The PDK used here is IHP SG13G2 with a modified .lib file: the timing, capacitance and power values were changed, while the .lef, .gds and wire RC files are unchanged. All results below are for the modified .lib, and differ from what the original PDK gives.

[config.mk]
export PLATFORM = ihp-sg13g2
export DESIGN_NAME = wallace_mult_pipe_flat
export DESIGN_NICKNAME = d
export VERILOG_FILES = /design/src/rtl/wallace_mult_pipe_if.sv /design/src/rtl/wallace_mult_pipe.sv /design/src/flat_wrapper.sv
export SDC_FILE = /design/constraint.sdc
export NUM_CORES = 2
export LEC_CHECK = 0
export BUFFER_PORTS_ARGS = -buffer_cell sg13g2_buf_2
export CORE_MARGIN = 20
export CORE_UTILIZATION = 25
export CTS_BUF_LIST = sg13g2_buf_8
export CTS_CLUSTER_SIZE = 8
export DETAILED_ROUTE_END_ITERATION = 10
export LIB_FILES = /design/modified/sg13g2_stdcell_typ_1p20V_25C.lib
export PLACE_DENSITY = 0.44
export SYNTH_ARGS = -nofsm -noshare
export SYNTH_HDL_FRONTEND = slang
export SYNTH_SLANG_ARGS = --single-unit
[constraint.sdc]
create_clock -name clk -period 7.5 [get_ports clk]
set_input_delay 1.5 -clock clk [delete_from_list [all_inputs] [get_ports clk]]
set_output_delay 1.5 -clock clk [all_outputs]
set_load 0.005 [all_outputs]
[src/rtl/wallace_mult_pipe_if.sv]
// Handshake bundle for wallace_mult_pipe: operand/tag request side and
// product/tag response side, each with its own valid/ready pair.
// Optional macro WALLACE_MULT_SIGNED_EN adds the op_signed request bit.
interface wallace_mult_pipe_if #(
  parameter int WIDTH = 24,
  parameter int TAG_W = 4
);
  logic               in_valid;
  logic               in_ready;
  logic [WIDTH-1:0]   op1;
  logic [WIDTH-1:0]   op2;
  logic [TAG_W-1:0]   in_tag;
`ifdef WALLACE_MULT_SIGNED_EN
  logic               op_signed;
`endif
  logic               out_valid;
  logic               out_ready;
  logic [2*WIDTH-1:0] product;
  logic [TAG_W-1:0]   out_tag;
  logic               busy;

  // Producer/consumer side (drives operands, accepts results)
  modport master (
    output in_valid, op1, op2, in_tag, out_ready,
`ifdef WALLACE_MULT_SIGNED_EN
    output op_signed,
`endif
    input  in_ready, out_valid, product, out_tag, busy
  );

  // Multiplier side
  modport slave (
    input  in_valid, op1, op2, in_tag, out_ready,
`ifdef WALLACE_MULT_SIGNED_EN
    input  op_signed,
`endif
    output in_ready, out_valid, product, out_tag, busy
  );
endinterface

[src/rtl/wallace_mult_pipe.sv]
// Pipelined WIDTH x WIDTH multiplier: partial products, 3:2 CSA (Wallace)
// reduction, final carry-propagate add, cut into STAGES registered stages.
// Stage 1 holds the partial-product rows, the middle stages share the CSA
// levels, and the last stage holds the CPA result (STAGES=1 puts all of it
// in one stage). Enable-gated shift pipeline: a stalled output freezes
// every stage. Define WALLACE_MULT_SIGNED_EN to add two's-complement
// operation selected per operation by op_signed.
module wallace_mult_pipe #(
  parameter int WIDTH  = 24,
  parameter int STAGES = 3,
  parameter int TAG_W  = 4
) (
  input  logic              clk,
  input  logic              rst_n,
  wallace_mult_pipe_if.slave bus
);

  localparam int PW = 2 * WIDTH;

  typedef logic [WIDTH-1:0][PW-1:0] rows_t;

  // Row count left after 'lvl' CSA levels (each group of 3 rows becomes 2).
  function automatic int rows_at(int lvl);
    int n;
    n = WIDTH;
    for (int l = 0; l < lvl; l++) n = n - n / 3;
    return n;
  endfunction

  function automatic int count_levels();
    int n;
    int l;
    n = WIDTH;
    l = 0;
    while (n > 2) begin
      n = n - n / 3;
      l++;
    end
    return l;
  endfunction

  localparam int NLVL = count_levels();

  // One 3:2 compression level over the first n rows; results are packed
  // from row 0 upward, leftover rows pass straight through.
  function automatic rows_t csa_level(rows_t r, int n);
    rows_t         o;
    logic [PW-1:0] a, b, c, maj;
    o = '0;
    for (int i = 0; i < WIDTH / 3; i++) begin
      if (i < n / 3) begin
        a   = r[3*i];
        b   = r[3*i+1];
        c   = r[3*i+2];
        maj = (a & b) | (a & c) | (b & c);
        o[2*i]   = a ^ b ^ c;
        o[2*i+1] = {maj[PW-2:0], 1'b0};
      end
    end
    for (int j = 0; j < 2; j++) begin
      if (j < n % 3) o[2*(n/3)+j] = r[3*(n/3)+j];
    end
    return o;
  endfunction

  function automatic rows_t reduce(rows_t r, int lo, int hi);
    rows_t t;
    t = r;
    for (int l = 0; l < NLVL; l++) begin
      if (l >= lo && l < hi) t = csa_level(t, rows_at(l));
    end
    return t;
  endfunction

  // Number of CSA levels completed at the output of stage s.
  function automatic int lvl_end(int s);
    if (s == STAGES) return NLVL;
    if (s == 1) return 0;
    return ((s - 1) * NLVL) / (STAGES > 2 ? STAGES - 2 : 1);
  endfunction

  function automatic int lvl_start(int s);
    return (s == 1) ? 0 : lvl_end(s - 1);
  endfunction

  // Combinational work of stage s; the last stage adds the two final rows.
  function automatic rows_t stage_fn(int s, rows_t r);
    rows_t t, o;
    t = reduce(r, lvl_start(s), lvl_end(s));
    o = t;
    if (s == STAGES) begin
      o    = '0;
      o[0] = t[0] + t[1];
    end
    return o;
  endfunction

  logic [PW-1:0]    a_ext;
  rows_t            pp_rows;
  rows_t            stg_in;
  rows_t            stg_nxt [1:STAGES];
  rows_t            rows_p  [1:STAGES];
  logic [TAG_W-1:0] tag_p   [1:STAGES];
  logic [STAGES:1]  vld_p;
  logic             stall;
  logic             adv;

`ifdef WALLACE_MULT_SIGNED_EN
  logic signed [PW-1:0] a_sx;
  assign a_sx  = PW'($signed(bus.op1));
  assign a_ext = bus.op_signed ? a_sx : PW'(bus.op1);
`else
  assign a_ext = PW'(bus.op1);
`endif

  // Partial-product rows; in signed mode the MSB row carries weight -2^(W-1)
  always_comb begin
    pp_rows = '0;
    for (int i = 0; i < WIDTH; i++) pp_rows[i] = bus.op2[i] ? (a_ext << i) : '0;
`ifdef WALLACE_MULT_SIGNED_EN
    if (bus.op_signed) pp_rows[WIDTH-1] = -pp_rows[WIDTH-1];
`endif
  end

  // Next-state of each stage from the previous stage's registers
  always_comb begin
    stg_in = pp_rows;
    for (int s = 1; s <= STAGES; s++) begin
      stg_nxt[s] = stage_fn(s, stg_in);
      stg_in     = rows_p[s];
    end
  end

  assign stall = vld_p[STAGES] & ~bus.out_ready;
  assign adv   = ~stall;

  // Stage valid bits: the only reset state; shift when not stalled
  always_ff @(posedge clk or negedge rst_n) begin
    if (!rst_n) begin
      vld_p <= '0;
    end else if (adv) begin
      vld_p[1] <= bus.in_valid;
      for (int s = 2; s <= STAGES; s++) vld_p[s] <= vld_p[s-1];
    end
  end

  // Stage data and tags advance with the valid bits; no reset needed
  always_ff @(posedge clk) begin
    if (adv) begin
      tag_p[1] <= bus.in_tag;
      for (int s = 2; s <= STAGES; s++) tag_p[s] <= tag_p[s-1];
      for (int s = 1; s <= STAGES; s++) rows_p[s] <= stg_nxt[s];
    end
  end

  // ---- output stage: data gated so it reads 0 whenever nothing is valid
  assign bus.in_ready  = adv;
  assign bus.out_valid = vld_p[STAGES];
  assign bus.product   = vld_p[STAGES] ? rows_p[STAGES][0] : '0;
  assign bus.out_tag   = vld_p[STAGES] ? tag_p[STAGES] : '0;
  assign bus.busy      = |vld_p;

endmodule
[src/flat_wrapper.sv]
// flat-port wrapper written by rule: the top's interface ports become plain ports
module wallace_mult_pipe_flat 
#(
  parameter int WIDTH  = 24,
  parameter int STAGES = 3,
  parameter int TAG_W  = 4
)
  (clk, rst_n, bus_in_valid, bus_op1, bus_op2, bus_in_tag, bus_out_ready, bus_in_ready, bus_out_valid, bus_product, bus_out_tag, bus_busy);
  wallace_mult_pipe_if #(.WIDTH(WIDTH), .TAG_W(TAG_W)) bus_i ();
  input  logic clk;
  input  logic rst_n;
  input wire logic [$bits(bus_i.in_valid)-1:0] bus_in_valid;
  input wire logic [$bits(bus_i.op1)-1:0] bus_op1;
  input wire logic [$bits(bus_i.op2)-1:0] bus_op2;
  input wire logic [$bits(bus_i.in_tag)-1:0] bus_in_tag;
  input wire logic [$bits(bus_i.out_ready)-1:0] bus_out_ready;
  output wire logic [$bits(bus_i.in_ready)-1:0] bus_in_ready;
  output wire logic [$bits(bus_i.out_valid)-1:0] bus_out_valid;
  output wire logic [$bits(bus_i.product)-1:0] bus_product;
  output wire logic [$bits(bus_i.out_tag)-1:0] bus_out_tag;
  output wire logic [$bits(bus_i.busy)-1:0] bus_busy;
  assign bus_i.in_valid = bus_in_valid;
  assign bus_i.op1 = bus_op1;
  assign bus_i.op2 = bus_op2;
  assign bus_i.in_tag = bus_in_tag;
  assign bus_i.out_ready = bus_out_ready;
  assign bus_in_ready = bus_i.in_ready;
  assign bus_out_valid = bus_i.out_valid;
  assign bus_product = bus_i.product;
  assign bus_out_tag = bus_i.out_tag;
  assign bus_busy = bus_i.busy;
  wallace_mult_pipe #(.WIDTH(WIDTH), .STAGES(STAGES), .TAG_W(TAG_W)) u_core (.clk(clk), .rst_n(rst_n), .bus(bus_i));
endmodule
[ihp-sg13g2_excerpts/config.mk]
# From ihp-sg13g2/config.mk (excerpt)
# The design's config.mk overrides what is set with ?=.
export DONT_USE_CELLS += \
sg13g2_lgcp_1 \
sg13g2_sighold \
sg13g2_slgcp_1 \
sg13g2_dfrbp_2
export IO_PLACER_V ?= Metal2
export IO_PLACER_H ?= Metal3
export MIN_ROUTING_LAYER    ?= Metal2
export MAX_ROUTING_LAYER    ?= Metal5
[ihp-sg13g2_excerpts/tech.lef]
# From ihp-sg13g2/lef/sg13g2_tech.lef (excerpt)
LAYER Metal1
  TYPE ROUTING ;
  DIRECTION HORIZONTAL ;
  PITCH 0.42 ;
  WIDTH 0.16 ;
END Metal1
LAYER Metal2
  TYPE ROUTING ;
  DIRECTION VERTICAL ;
  PITCH 0.48 ;
  WIDTH 0.20 ;
END Metal2
LAYER Metal3
  TYPE ROUTING ;
  DIRECTION HORIZONTAL ;
  PITCH 0.42 ;
  WIDTH 0.20 ;
END Metal3
LAYER Metal4
  TYPE ROUTING ;
  DIRECTION VERTICAL ;
  PITCH 0.48 ;
  WIDTH 0.20 ;
END Metal4
LAYER Metal5
  TYPE ROUTING ;
  DIRECTION HORIZONTAL ;
  PITCH 0.42 ;
  WIDTH 0.20 ;
END Metal5
# From ihp-sg13g2/lef/sg13g2_stdcell.lef (excerpt)
SITE CoreSite
  CLASS CORE ;
  SIZE 0.48 BY 3.78 ;
END CoreSite
[ihp-sg13g2_excerpts/setRC.tcl]
# From ihp-sg13g2/setRC.tcl (excerpt)
# Resistance in kohm and capacitance in pF, per um of wire. Final timing uses extracted values instead.
set_layer_rc -layer Metal2 -resistance 2.53519E-03 -capacitance 1.69121E-04
set_layer_rc -layer Metal3 -resistance 1.54329E-03 -capacitance 1.82832E-04
set_layer_rc -layer Metal4 -resistance 6.31424E-04 -capacitance 1.66454E-04
set_layer_rc -layer Metal5 -resistance 6.84051E-04 -capacitance 8.57431E-05
set_wire_rc -signal -resistance 2.07259E-03 -capacitance 1.73072E-04
set_wire_rc -clock -resistance 2.48603E-03 -capacitance 1.44812E-04
[ihp-sg13g2_excerpts/modified/cells.lib]
/* Modified .lib (not the original IHP SG13G2 values) */
/* An excerpt, not the whole library; the values are the modified ones that the flow read. It holds,
   for a selection of cell families, the type with the most total area after synthesis. Some cells
   of the worst setup path after synthesis are included. Some of that path's arcs have their delay
   table, with only the index points near the path's slews and loads. The other tables are samples,
   cut to their first index points. Everything else is left out. */
/* /design/modified/sg13g2_stdcell_typ_1p20V_25C.lib (modified) */
library (sg13g2_stdcell_typ_1p20V_25C) {
  delay_model : table_lookup;
  capacitive_load_unit (1,pf);
  leakage_power_unit : "1pW";
  time_unit : "1ns";
  voltage_unit : "1V";
  input_threshold_pct_fall : 50;
  input_threshold_pct_rise : 50;
  nom_voltage : 1.2;
  output_threshold_pct_fall : 50;
  output_threshold_pct_rise : 50;
  slew_lower_threshold_pct_fall : 20;
  slew_lower_threshold_pct_rise : 20;
  slew_upper_threshold_pct_fall : 80;
  slew_upper_threshold_pct_rise : 80;
  power_lut_template (POWER_7x7ds1) {
    variable_1 : input_transition_time;
    variable_2 : total_output_net_capacitance;
  }
  lu_table_template (TIMING_DELAY_7x7ds1) {
    variable_1 : input_net_transition;
    variable_2 : total_output_net_capacitance;
  }
  power_lut_template (passive_POWER_7x1ds1) {
    variable_1 : input_transition_time;
  }
  cell (sg13g2_a21oi_1) {
    area : 9.072;
    cell_leakage_power : 161.413;
    pin (Y) {
      direction : "output";
      function : "!((A1*A2)+B1)";
      timing () {
        related_pin : "A1";
        timing_sense : negative_unate;
        timing_type : combinational;
        cell_rise (TIMING_DELAY_7x7ds1) {
          index_1 ("0.0186, 0.0966, 0.174");
          index_2 ("0.001, 0.0234");
          values ( \
            "0.0525394, 0.200147", \
            "0.0813655, 0.236501", \
            "0.097145, 0.267066" \
          );
        }
      }
    }
    pin (A1) {
      direction : "input";
      capacitance : 0.00265225;
      rise_capacitance : 0.00262761;
      fall_capacitance : 0.00267689;
    }
    pin (A2) {
      direction : "input";
      capacitance : 0.00268355;
      rise_capacitance : 0.00272432;
      fall_capacitance : 0.00264278;
    }
    pin (B1) {
      direction : "input";
      capacitance : 0.0025329;
      rise_capacitance : 0.00259494;
      fall_capacitance : 0.00247086;
    }
  }
  cell (sg13g2_and2_1) {
    area : 9.072;
    cell_leakage_power : 239.441;
    pin (X) {
      direction : "output";
      function : "(A*B)";
      timing () {
        related_pin : "A";
        timing_sense : positive_unate;
        timing_type : combinational;
        cell_rise (TIMING_DELAY_7x7ds1) {
          index_1 ("0.0186, 0.0966");
          index_2 ("0.001, 0.0234");
          values ( \
            "0.0696124, 0.141836", \
            "0.103412, 0.176657" \
          );
        }
      }
    }
    pin (A) {
      direction : "input";
      capacitance : 0.00254256;
      rise_capacitance : 0.00254437;
      fall_capacitance : 0.00254074;
    }
    pin (B) {
      direction : "input";
      capacitance : 0.00253612;
      rise_capacitance : 0.0025895;
      fall_capacitance : 0.00248274;
    }
  }
  cell (sg13g2_buf_1) {
    area : 7.2576;
    cell_leakage_power : 116.936;
    pin (X) {
      direction : "output";
      function : "A";
      timing () {
        related_pin : "A";
        timing_sense : positive_unate;
        timing_type : combinational;
        cell_rise (TIMING_DELAY_7x7ds1) {
          index_1 ("0.0186, 0.0966, 0.174, 0.3294");
          index_2 ("0.0234, 0.039, 0.0648");
          values ( \
            "0.110702, 0.152535, 0.221586", \
            "0.143259, 0.18516, 0.254102", \
            "0.163948, 0.205769, 0.274828", \
            "0.194596, 0.236339, 0.305085" \
          );
        }
        cell_fall (TIMING_DELAY_7x7ds1) {
          index_1 ("0.0186, 0.0966");
          index_2 ("0.001, 0.0234");
          values ( \
            "0.0505904, 0.103575", \
            "0.082062, 0.136451" \
          );
        }
      }
    }
    pin (A) {
      direction : "input";
      capacitance : 0.00291977;
      rise_capacitance : 0.00295762;
      fall_capacitance : 0.00288192;
    }
  }
  cell (sg13g2_dfrbpq_1) {
    area : 48.9888;
    cell_leakage_power : 505.411;
    pin (Q) {
      direction : "output";
      function : "IQ";
      timing () {
        related_pin : "CLK";
        timing_sense : non_unate;
        timing_type : rising_edge;
        cell_rise (TIMING_DELAY_7x7ds1) {
          index_1 ("0.0186, 0.0966, 0.174");
          index_2 ("0.001, 0.0234, 0.039");
          values ( \
            "0.107855, 0.152874, 0.182762", \
            "0.133779, 0.179194, 0.209162", \
            "0.151491, 0.196822, 0.226783" \
          );
        }
      }
    }
    pin (CLK) {
      direction : "input";
      capacitance : 0.00238192;
      rise_capacitance : 0.00255364;
      fall_capacitance : 0.00218159;
      internal_power () {
        rise_power (passive_POWER_7x1ds1) {
          index_1 ("0.0186, 0.0966, 0.174");
          values ( \
            "0.0162388, 0.0156709, 0.0157097" \
          );
        }
      }
    }
    pin (D) {
      direction : "input";
      capacitance : 0.00122087;
      rise_capacitance : 0.0012122;
      fall_capacitance : 0.00122956;
    }
    pin (RESET_B) {
      direction : "input";
      capacitance : 0.00437453;
      rise_capacitance : 0.00438307;
      fall_capacitance : 0.00436741;
    }
    ff (IQ,IQN) {
      clear : "RESET_B'";
      clocked_on : "CLK";
      next_state : "D";
    }
  }
  cell (sg13g2_inv_1) {
    area : 5.4432;
    cell_leakage_power : 107.105;
    pin (Y) {
      direction : "output";
      function : "!(A)";
      timing () {
        related_pin : "A";
        timing_sense : negative_unate;
        timing_type : combinational;
        cell_rise (TIMING_DELAY_7x7ds1) {
          index_1 ("0.0186, 0.0966, 0.174");
          index_2 ("0.001, 0.0234");
          values ( \
            "0.020976, 0.0865948", \
            "0.0406301, 0.129927", \
            "0.0504485, 0.164251" \
          );
        }
      }
    }
    pin (A) {
      direction : "input";
      capacitance : 0.00272408;
      rise_capacitance : 0.00277324;
      fall_capacitance : 0.00267492;
    }
  }
  cell (sg13g2_mux2_1) {
    area : 18.144;
    cell_leakage_power : 337.484;
    pin (X) {
      direction : "output";
      function : "(!S*A0)+(S*A1)";
      timing () {
        related_pin : "A0";
        timing_sense : positive_unate;
        timing_type : combinational;
        cell_rise (TIMING_DELAY_7x7ds1) {
          index_1 ("0.0186, 0.0966");
          index_2 ("0.001, 0.0234, 0.039");
          values ( \
            "0.0855388, 0.162, 0.210062", \
            "0.12399, 0.200812, 0.248977" \
          );
        }
      }
    }
    pin (A0) {
      direction : "input";
      capacitance : 0.00358691;
      rise_capacitance : 0.00364168;
      fall_capacitance : 0.00353212;
    }
    pin (A1) {
      direction : "input";
      capacitance : 0.00372115;
      rise_capacitance : 0.0037757;
      fall_capacitance : 0.00366659;
    }
    pin (S) {
      direction : "input";
      capacitance : 0.0065149;
      rise_capacitance : 0.0065746;
      fall_capacitance : 0.0064552;
    }
  }
  cell (sg13g2_nand3_1) {
    area : 9.072;
    cell_leakage_power : 89.8003;
    pin (Y) {
      direction : "output";
      function : "!(A*B*C)";
      timing () {
        related_pin : "A";
        timing_sense : negative_unate;
        timing_type : combinational;
        cell_rise (TIMING_DELAY_7x7ds1) {
          index_1 ("0.0186, 0.0966");
          index_2 ("0.001, 0.0234");
          values ( \
            "0.0228006, 0.0795546", \
            "0.0438718, 0.117808" \
          );
        }
      }
    }
    pin (A) {
      direction : "input";
      capacitance : 0.00325414;
      rise_capacitance : 0.00329479;
      fall_capacitance : 0.00321349;
    }
    pin (B) {
      direction : "input";
      capacitance : 0.00340072;
      rise_capacitance : 0.00351985;
      fall_capacitance : 0.0032816;
    }
    pin (C) {
      direction : "input";
      capacitance : 0.00336646;
      rise_capacitance : 0.00350328;
      fall_capacitance : 0.00322964;
    }
  }
  cell (sg13g2_nor2_1) {
    area : 7.2576;
    cell_leakage_power : 107.801;
    pin (Y) {
      direction : "output";
      function : "!(A+B)";
    }
    pin (A) {
      direction : "input";
      capacitance : 0.00352719;
      rise_capacitance : 0.00349413;
      fall_capacitance : 0.00356025;
    }
    pin (B) {
      direction : "input";
      capacitance : 0.00338611;
      rise_capacitance : 0.00347161;
      fall_capacitance : 0.00330059;
    }
  }
  cell (sg13g2_nor2b_1) {
    area : 9.072;
    pin (Y) {
      direction : "output";
      function : "!(A+!B_N)";
      timing () {
        related_pin : "A";
        timing_sense : negative_unate;
        timing_type : combinational;
        cell_fall (TIMING_DELAY_7x7ds1) {
          index_1 ("0.0186, 0.0966");
          index_2 ("0.001, 0.0234");
          values ( \
            "0.0223022, 0.0751867", \
            "0.0439408, 0.122184" \
          );
        }
      }
    }
    pin (A) {
      direction : "input";
      capacitance : 0.00339124;
      rise_capacitance : 0.00347696;
      fall_capacitance : 0.00330551;
    }
    pin (B_N) {
      direction : "input";
      capacitance : 0.00262848;
      rise_capacitance : 0.00266351;
      fall_capacitance : 0.00259346;
    }
  }
  cell (sg13g2_o21ai_1) {
    area : 9.072;
    cell_leakage_power : 177.296;
    pin (Y) {
      direction : "output";
      function : "!((A1+A2)*B1)";
      timing () {
        related_pin : "A1";
        timing_sense : negative_unate;
        timing_type : combinational;
        cell_rise (TIMING_DELAY_7x7ds1) {
          index_1 ("0.0186, 0.0966");
          index_2 ("0.001, 0.0234");
          values ( \
            "0.0761993, 0.254935", \
            "0.108697, 0.291876" \
          );
        }
      }
      internal_power () {
        related_pin : "B1";
        rise_power (POWER_7x7ds1) {
          index_1 ("0.0186, 0.0966, 0.174");
          index_2 ("0.001, 0.0234, 0.039");
          values ( \
            "0.0017434, 0.00227209, 0.00226424", \
            "0.00158552, 0.00202911, 0.00206923", \
            "0.00173816, 0.0018802, 0.00202057" \
          );
        }
      }
    }
    pin (A1) {
      direction : "input";
      capacitance : 0.0032704;
      rise_capacitance : 0.00336025;
      fall_capacitance : 0.00318055;
    }
    pin (A2) {
      direction : "input";
      capacitance : 0.00324038;
      rise_capacitance : 0.00342171;
      fall_capacitance : 0.00305905;
    }
    pin (B1) {
      direction : "input";
      capacitance : 0.00311334;
      rise_capacitance : 0.00320063;
      fall_capacitance : 0.00302605;
    }
  }
  cell (sg13g2_or2_1) {
    area : 9.072;
    cell_leakage_power : 120.64;
    pin (X) {
      direction : "output";
      function : "(A+B)";
      timing () {
        related_pin : "A";
        timing_sense : positive_unate;
        timing_type : combinational;
        cell_rise (TIMING_DELAY_7x7ds1) {
          index_1 ("0.0186, 0.0966, 0.174");
          index_2 ("0.001, 0.0234");
          values ( \
            "0.0479117, 0.10399", \
            "0.0795008, 0.136024", \
            "0.0998725, 0.157134" \
          );
        }
      }
    }
    pin (A) {
      direction : "input";
      capacitance : 0.00288844;
      rise_capacitance : 0.00287738;
      fall_capacitance : 0.00289948;
    }
    pin (B) {
      direction : "input";
      capacitance : 0.00268763;
      rise_capacitance : 0.00274828;
      fall_capacitance : 0.00262697;
    }
  }
  cell (sg13g2_tiehi) {
    area : 7.2576;
    cell_leakage_power : 118.455;
    pin (L_HI) {
      direction : "output";
      function : "1";
    }
  }
  cell (sg13g2_xnor2_1) {
    area : 14.5152;
    cell_leakage_power : 375.9;
    pin (Y) {
      direction : "output";
      function : "!(A^B)";
      timing () {
        related_pin : "A";
        timing_sense : non_unate;
        timing_type : combinational;
        cell_rise (TIMING_DELAY_7x7ds1) {
          index_1 ("0.0186, 0.0966, 0.174");
          index_2 ("0.001, 0.0234, 0.039");
          values ( \
            "0.070171, 0.240475, 0.356488", \
            "0.1057, 0.281972, 0.398454", \
            "0.127771, 0.317813, 0.435301" \
          );
        }
      }
      internal_power () {
        related_pin : "B";
        rise_power (POWER_7x7ds1) {
          index_1 ("0.0186, 0.0966, 0.174");
          index_2 ("0.001, 0.0234");
          values ( \
            "0.0114547, 0.0114071", \
            "0.0109692, 0.0111962", \
            "0.0109772, 0.0112162" \
          );
        }
      }
    }
    pin (A) {
      direction : "input";
      capacitance : 0.00562179;
      rise_capacitance : 0.00565498;
      fall_capacitance : 0.0055886;
    }
    pin (B) {
      direction : "input";
      capacitance : 0.00508831;
      rise_capacitance : 0.00510961;
      fall_capacitance : 0.00506701;
    }
  }
}
Results with the modified .lib:
### After elaboration in Yosys (flattened, before gate mapping)

Memories as Yosys holds them, arrays and structs flattened.
Cells that the tools add are included.

* add/subtract/negate cells: 1
* reduce and logical (&&, ||, !) cells: 1
* muxes and demuxes: 27
* bitwise operators: 157

Operators by type and width (count)
* $and A47 B47 Y47: 66
* $xor A48 B48 Y48: 44
* $or A47 B47 Y47: 44
* $add A48 B48 Y48: 1
* $mux W48: 1
* $mux W47: 1
* $mux W46: 1
* $mux W45: 1
* $mux W44: 1
* $mux W43: 1
* $mux W42: 1
* $mux W41: 1
* $mux W40: 1
* $mux W39: 1
* $mux W38: 1
* $mux W37: 1
* $mux W36: 1
* $mux W35: 1
* $mux W34: 1
* $mux W33: 1
* $mux W32: 1
* $mux W31: 1
* $mux W30: 1
* $mux W29: 1
* 10 further kinds: 11

* bits in registers: 3
* memories: 2
* memory bits (writable): 2709
* word-level logic and storage cells: 189

Memory list
* u_core.rows_p: depth 3, width 899, read ports 3, clocked after memory_dff 0, write ports 3, line wallace_mult_pipe.sv:102 `rows_t rows_p [1:STAGES];`
* u_core.tag_p: depth 3, width 4, read ports 3, clocked after memory_dff 0, write ports 3, line wallace_mult_pipe.sv:103 `logic [TAG_W-1:0] tag_p [1:STAGES];`

### Depth between registers and ports, before layout

An unclocked memory read counts as a cell.

* depth after elaboration: 22
* mapped depth: 20

### Worst setup path after synthesis

No wires, ideal clock.

* kind: input-to-output
* start: input port bus_out_ready
* end: output port bus_in_ready
* path slack: 3.749 ns
* data arrival time: 2.251 ns
* cell stages on the path: 7
* required time: 6.000 ns
* path buffers: 5
* cell sequence: nor2b_1 -> buf_1 -> inv_1 -> buf_1 -> buf_1 -> buf_1 -> buf_1

* longest elaborated chain between the ends: 3

Ends and longest elaborated chain
* from (decl): line flat_wrapper.sv:16 `input wire logic [$bits(bus_i.out_ready)-1:0] bus_out_ready;`
* $not A1 Y1: line wallace_mult_pipe.sv:134 `assign stall = vld_p[STAGES] & ~bus.out_ready;`
* $and A1 B1 Y1: line wallace_mult_pipe.sv:134
* $not A1 Y1: line wallace_mult_pipe.sv:135 `assign adv = ~stall;`
* to (decl): line flat_wrapper.sv:17 `output wire logic [$bits(bus_i.in_ready)-1:0] bus_in_ready;`

Every way passes these cells.

### Final worst setup path

Same ends and word-level chain as after synthesis.

### Cells and area after synthesis, for the excerpt's cell types

Cells by type
* dfrbpq_1: count 727, total area 35614.9 sq um
* xnor2_1: count 869, total area 12613.7 sq um
* o21ai_1: count 995, total area 9026.6 sq um
* nand3_1: count 626, total area 5679.1 sq um
* a21oi_1: count 472, total area 4282.0 sq um
* inv_1: count 647, total area 3521.8 sq um
* buf_1: count 484, total area 3512.7 sq um
* nor2_1: count 359, total area 2605.5 sq um
* and2_1: count 94, total area 852.8 sq um
* mux2_1: count 31, total area 562.5 sq um
* or2_1: count 54, total area 489.9 sq um
* nor2b_1: count 52, total area 471.7 sq um
* tiehi: count 1, total area 7.3 sq um
* types not in the excerpt (17): count 967, total area 10249.5 sq um
* total: count 6378, total area 89489.8 sq um

### Cell delays on the worst setup path before layout

No wires, ideal clock.

* kind: input-to-output
* input arrival: 1.5000 ns

Arcs
* nor2b_1: arc A to Y, edge in and out rise to fall, slew at the input 0.0000 ns, fanout 1, output load 0.0029 pF, arc delay 0.0211 ns
* buf_1: arc A to X, edge in and out fall to fall, slew at the input 0.0255 ns, fanout 4, output load 0.0113 pF, arc delay 0.0778 ns
* inv_1: arc A to Y, edge in and out fall to rise, slew at the input 0.0428 ns, fanout 1, output load 0.0030 pF, arc delay 0.0335 ns
* buf_1: arc A to X, edge in and out rise to rise, slew at the input 0.0259 ns, fanout 8, output load 0.0237 pF, arc delay 0.1144 ns
* buf_1: arc A to X, edge in and out rise to rise, slew at the input 0.1005 ns, fanout 10, output load 0.0301 pF, arc delay 0.1622 ns
* buf_1: arc A to X, edge in and out rise to rise, slew at the input 0.1256 ns, fanout 10, output load 0.0322 pF, arc delay 0.1746 ns
* buf_1: arc A to X, edge in and out rise to rise, slew at the input 0.1340 ns, fanout 10, output load 0.0286 pF, arc delay 0.1674 ns

* data arrival time: 2.2510 ns
* required time: 6.0000 ns
* path slack: 3.7490 ns

Results with the modified .lib:
==> results_dict.tcl <==
set metrics [dict create \
    io_buffer_count 110 \
    finalHoldViolations 0 \
    ys_seq_area_share_pct 39.80 \
    hpwl_mm 153.9 \
    crit_top_cell "buf_2" \
    status "complete, but fails checks" \
    setup_viol 0 \
    root_buffer "buf_8" \
    io_pins 111 \
    r2r-end "u_core.rows_p[0][2742]" \
    crit_arrival_ns 2.08 \
    die_area_mm2 0.4074 \
    post_drt_wl_per_cell_um 26.77 \
    cp_num_buf_inv 3 \
    failed_checks "fanout limit" \
    syn2layout_area_growth_pct 9.170 \
    vias 41090 \
    hold_path.class "register to register" \
    layout_min_cycle_time_ns 3.578 \
    drc 0 \
    path_max_fanout 8 \
    h-tree-depth 4 \
    layout_commonest_cell "o21ai_1" \
    cts_buffers 108 \
    final_nets 7280 \
    syn_avg_cell_area_um2 14.03 \
    finalWeightedCongestion 0.4532 \
    drv_slew 0 \
    row_count 157 \
    rsz0062_at_grt "false" \
    finalSetupTns_ns 0 \
    worst_setup_path_start_kind "input port" \
    die_y_um 638.3 \
    worst_slew_pin_slew_ns 0.5196 \
    grt_remaining_overflow 0 \
    required_ns 6.00 \
    path_depth 4 \
    via_per_inst 5.683 \
    timing.critical_path.from "bus_out_ready" \
    cts_setup_buffers 0 \
    cts_hold_buf 0 \
    rrSetupSlack_ns 4.01 \
    synth_seq_cells 727 \
    grt_usage_pct 6.046 \
    initial_core_util_pct 25.21 \
    chipWidth_um 638.3 \
    cts_resized 0 \
    cts_tree "built" \
    critPathTopFamily "buffers and inverters" \
    clk_path_buf_depth 3 \
    worst_clock_skew_ns 0.01373 \
    clkTransAtPathRegs_ns 0.03 \
    critPathKind "input port to primary output" \
    clock_sinks 727 \
    endpoint "bus_in_ready" \
    synthesis.instances 6378 \
    core_area_mm2 0.3549 \
    syn_area_mm2 0.08949 \
    taps 0 \
    r2r.worst_path.cells 14 \
    drv_fanout 1 \
    crit_chain "buf_2, nor2b_1, inv_1, buf_2" \
    cp_slowest_cell "inv_1" \
    cp-end-kind "primary output" \
    antenna_found_initial 4 \
    period_share_pct 47.70 \
    dr.pass1.iters 4 \
    yosysUniqueCellTypes 30 \
    antenna_left 0 \
    grt_start_max_net_pins 17 \
    drt_iter0_drc 1402 \
    crit_path_max_incr_delay_ns 0.20 \
    grt_first_pass_wirelength_mm 290.1 \
    ys.warnings.count 3 \
    clock_latency_ns 0.45 \
    fmax_mhz 279.5 \
    final_cell_mix "o21ai_1 (995), xnor2_1 (869), dfrbpq_1 (727)" \
    finalWirelength_mm 193.5 \
    grt_pass1_vias 41260 \
    slew_headroom_pct 79.28 \
    drive_above_1_share_pct 3.099 \
    r2r-start "u_core.rows_p[0][1856]" \
    drv_cap 0 \
]
state kept, by name (all words and copies together) (netlist names):
| signal | count |
|---|---|
| u_core.rows_p | 712 |
| u_core.tag_p | 12 |
| u_core.vld_p | 3 |
layer usage:
layer   vias to the layer above  routed length, µm  global-route usage, %
Metal5                        -                 70                      0
Metal4                        9               2099               0.008027
Metal3                      335              91230                  10.67
Metal2                    18240             100100                  13.75
Metal1                    22500                  -                      -
through the flow:
| stage | worst slack [ns] | cells | instance area, µm² | hold WS, ns | utilization (%) |
|---|---|---|---|---|---|
| finish | 3.922 | 7230 | 97700 | 0.2174 | 27.53 |
| floorplan | 3.749 | 7101 | 94740 | 0.1983 | - |
| global route | 3.542 | 7228 | 97690 | 0.2335 | 27.52 |
| detailed placement | 3.425 | 7114 | 95020 | 0.2133 | 26.77 |
| CTS | 3.902 | 7228 | 97690 | 0.2204 | 27.52 |
| global placement | 3.466 | 7114 | 95020 | 0.2098 | 26.77 |
tightest hold or removal path: cells and delay by family, from the launching register on:
kind | cells | cell delay (ns)
simple gates | 1 | 0.03
compound gates | 1 | 0.04
flops | 1 | 0.12
worst min-delay path by stage:
stage                           start                      to  slack [ns]  cells after the start
6_report       u_core.rows_p[0][2742]  u_core.rows_p[0][2742]        0.22                      2
3_3_place_gp   u_core.rows_p[0][2722]  u_core.rows_p[0][2722]        0.21                      2
5_1_grt        u_core.rows_p[0][2705]  u_core.rows_p[0][2705]        0.23                      2
4_1_cts        u_core.rows_p[0][2705]  u_core.rows_p[0][2705]        0.22                      2
2_1_floorplan  u_core.rows_p[0][2705]  u_core.rows_p[0][2705]        0.20                      2
3_5_place_dp   u_core.rows_p[0][2742]  u_core.rows_p[0][2742]        0.21                      2
Yosys cell counts (all sizes together):
cell	n	area, µm²
o21ai	995	9027
xnor2	869	12610
dfrbpq	727	35610
inv	647	3522
nand3	626	5679
buf	490	3573
a21oi	473	4296
nand2	360	2613
nor2	359	2605
xor2	199	2889
a21o	123	1562
and2	94	852.8
nand2b	57	517.1
or2	54	489.9
nor2b	52	471.7
a22oi	49	531.6
nor3	40	362.9
mux2	31	562.5
or3	31	393.7
nand4	28	304.8
a221oi	21	304.8
and3	20	254.0
and4	18	261.3
or4	7	101.6
nor4	5	54.43
nand3b	2	25.40
tiehi	1	7.258
cell families (layout without fill, tap and decap cells):
logic type                Yosys count  count (layout)  synth area share (%)
AOI/OAI and AO/OA                1661            1661                 17.57
muxes                              31              31                0.6285
other                               1             726              0.008110
DFF                               727             727                 39.80
and+or+nand+nor                  1753            1753                 16.75
buffers and inverters            1137            1264                 7.928
xor gates and xnor gates         1068            1068                 17.32
layout make-up:
class | count | area, µm²
sequential | 727 | 35610
clock inverter | 1 | 5.443
fill | 24380 | 257200
clock buffer | 113 | 2665
multi-input combinational | 4513 | 46780
tie | 724 | 5255
antenna | 2 | 10.89
inverter | 647 | 3522
timing repair buffer | 503 | 3850
Power is not shown: default switching activity piles up to over one toggle a cycle in this logic, so the estimate is an artifact.
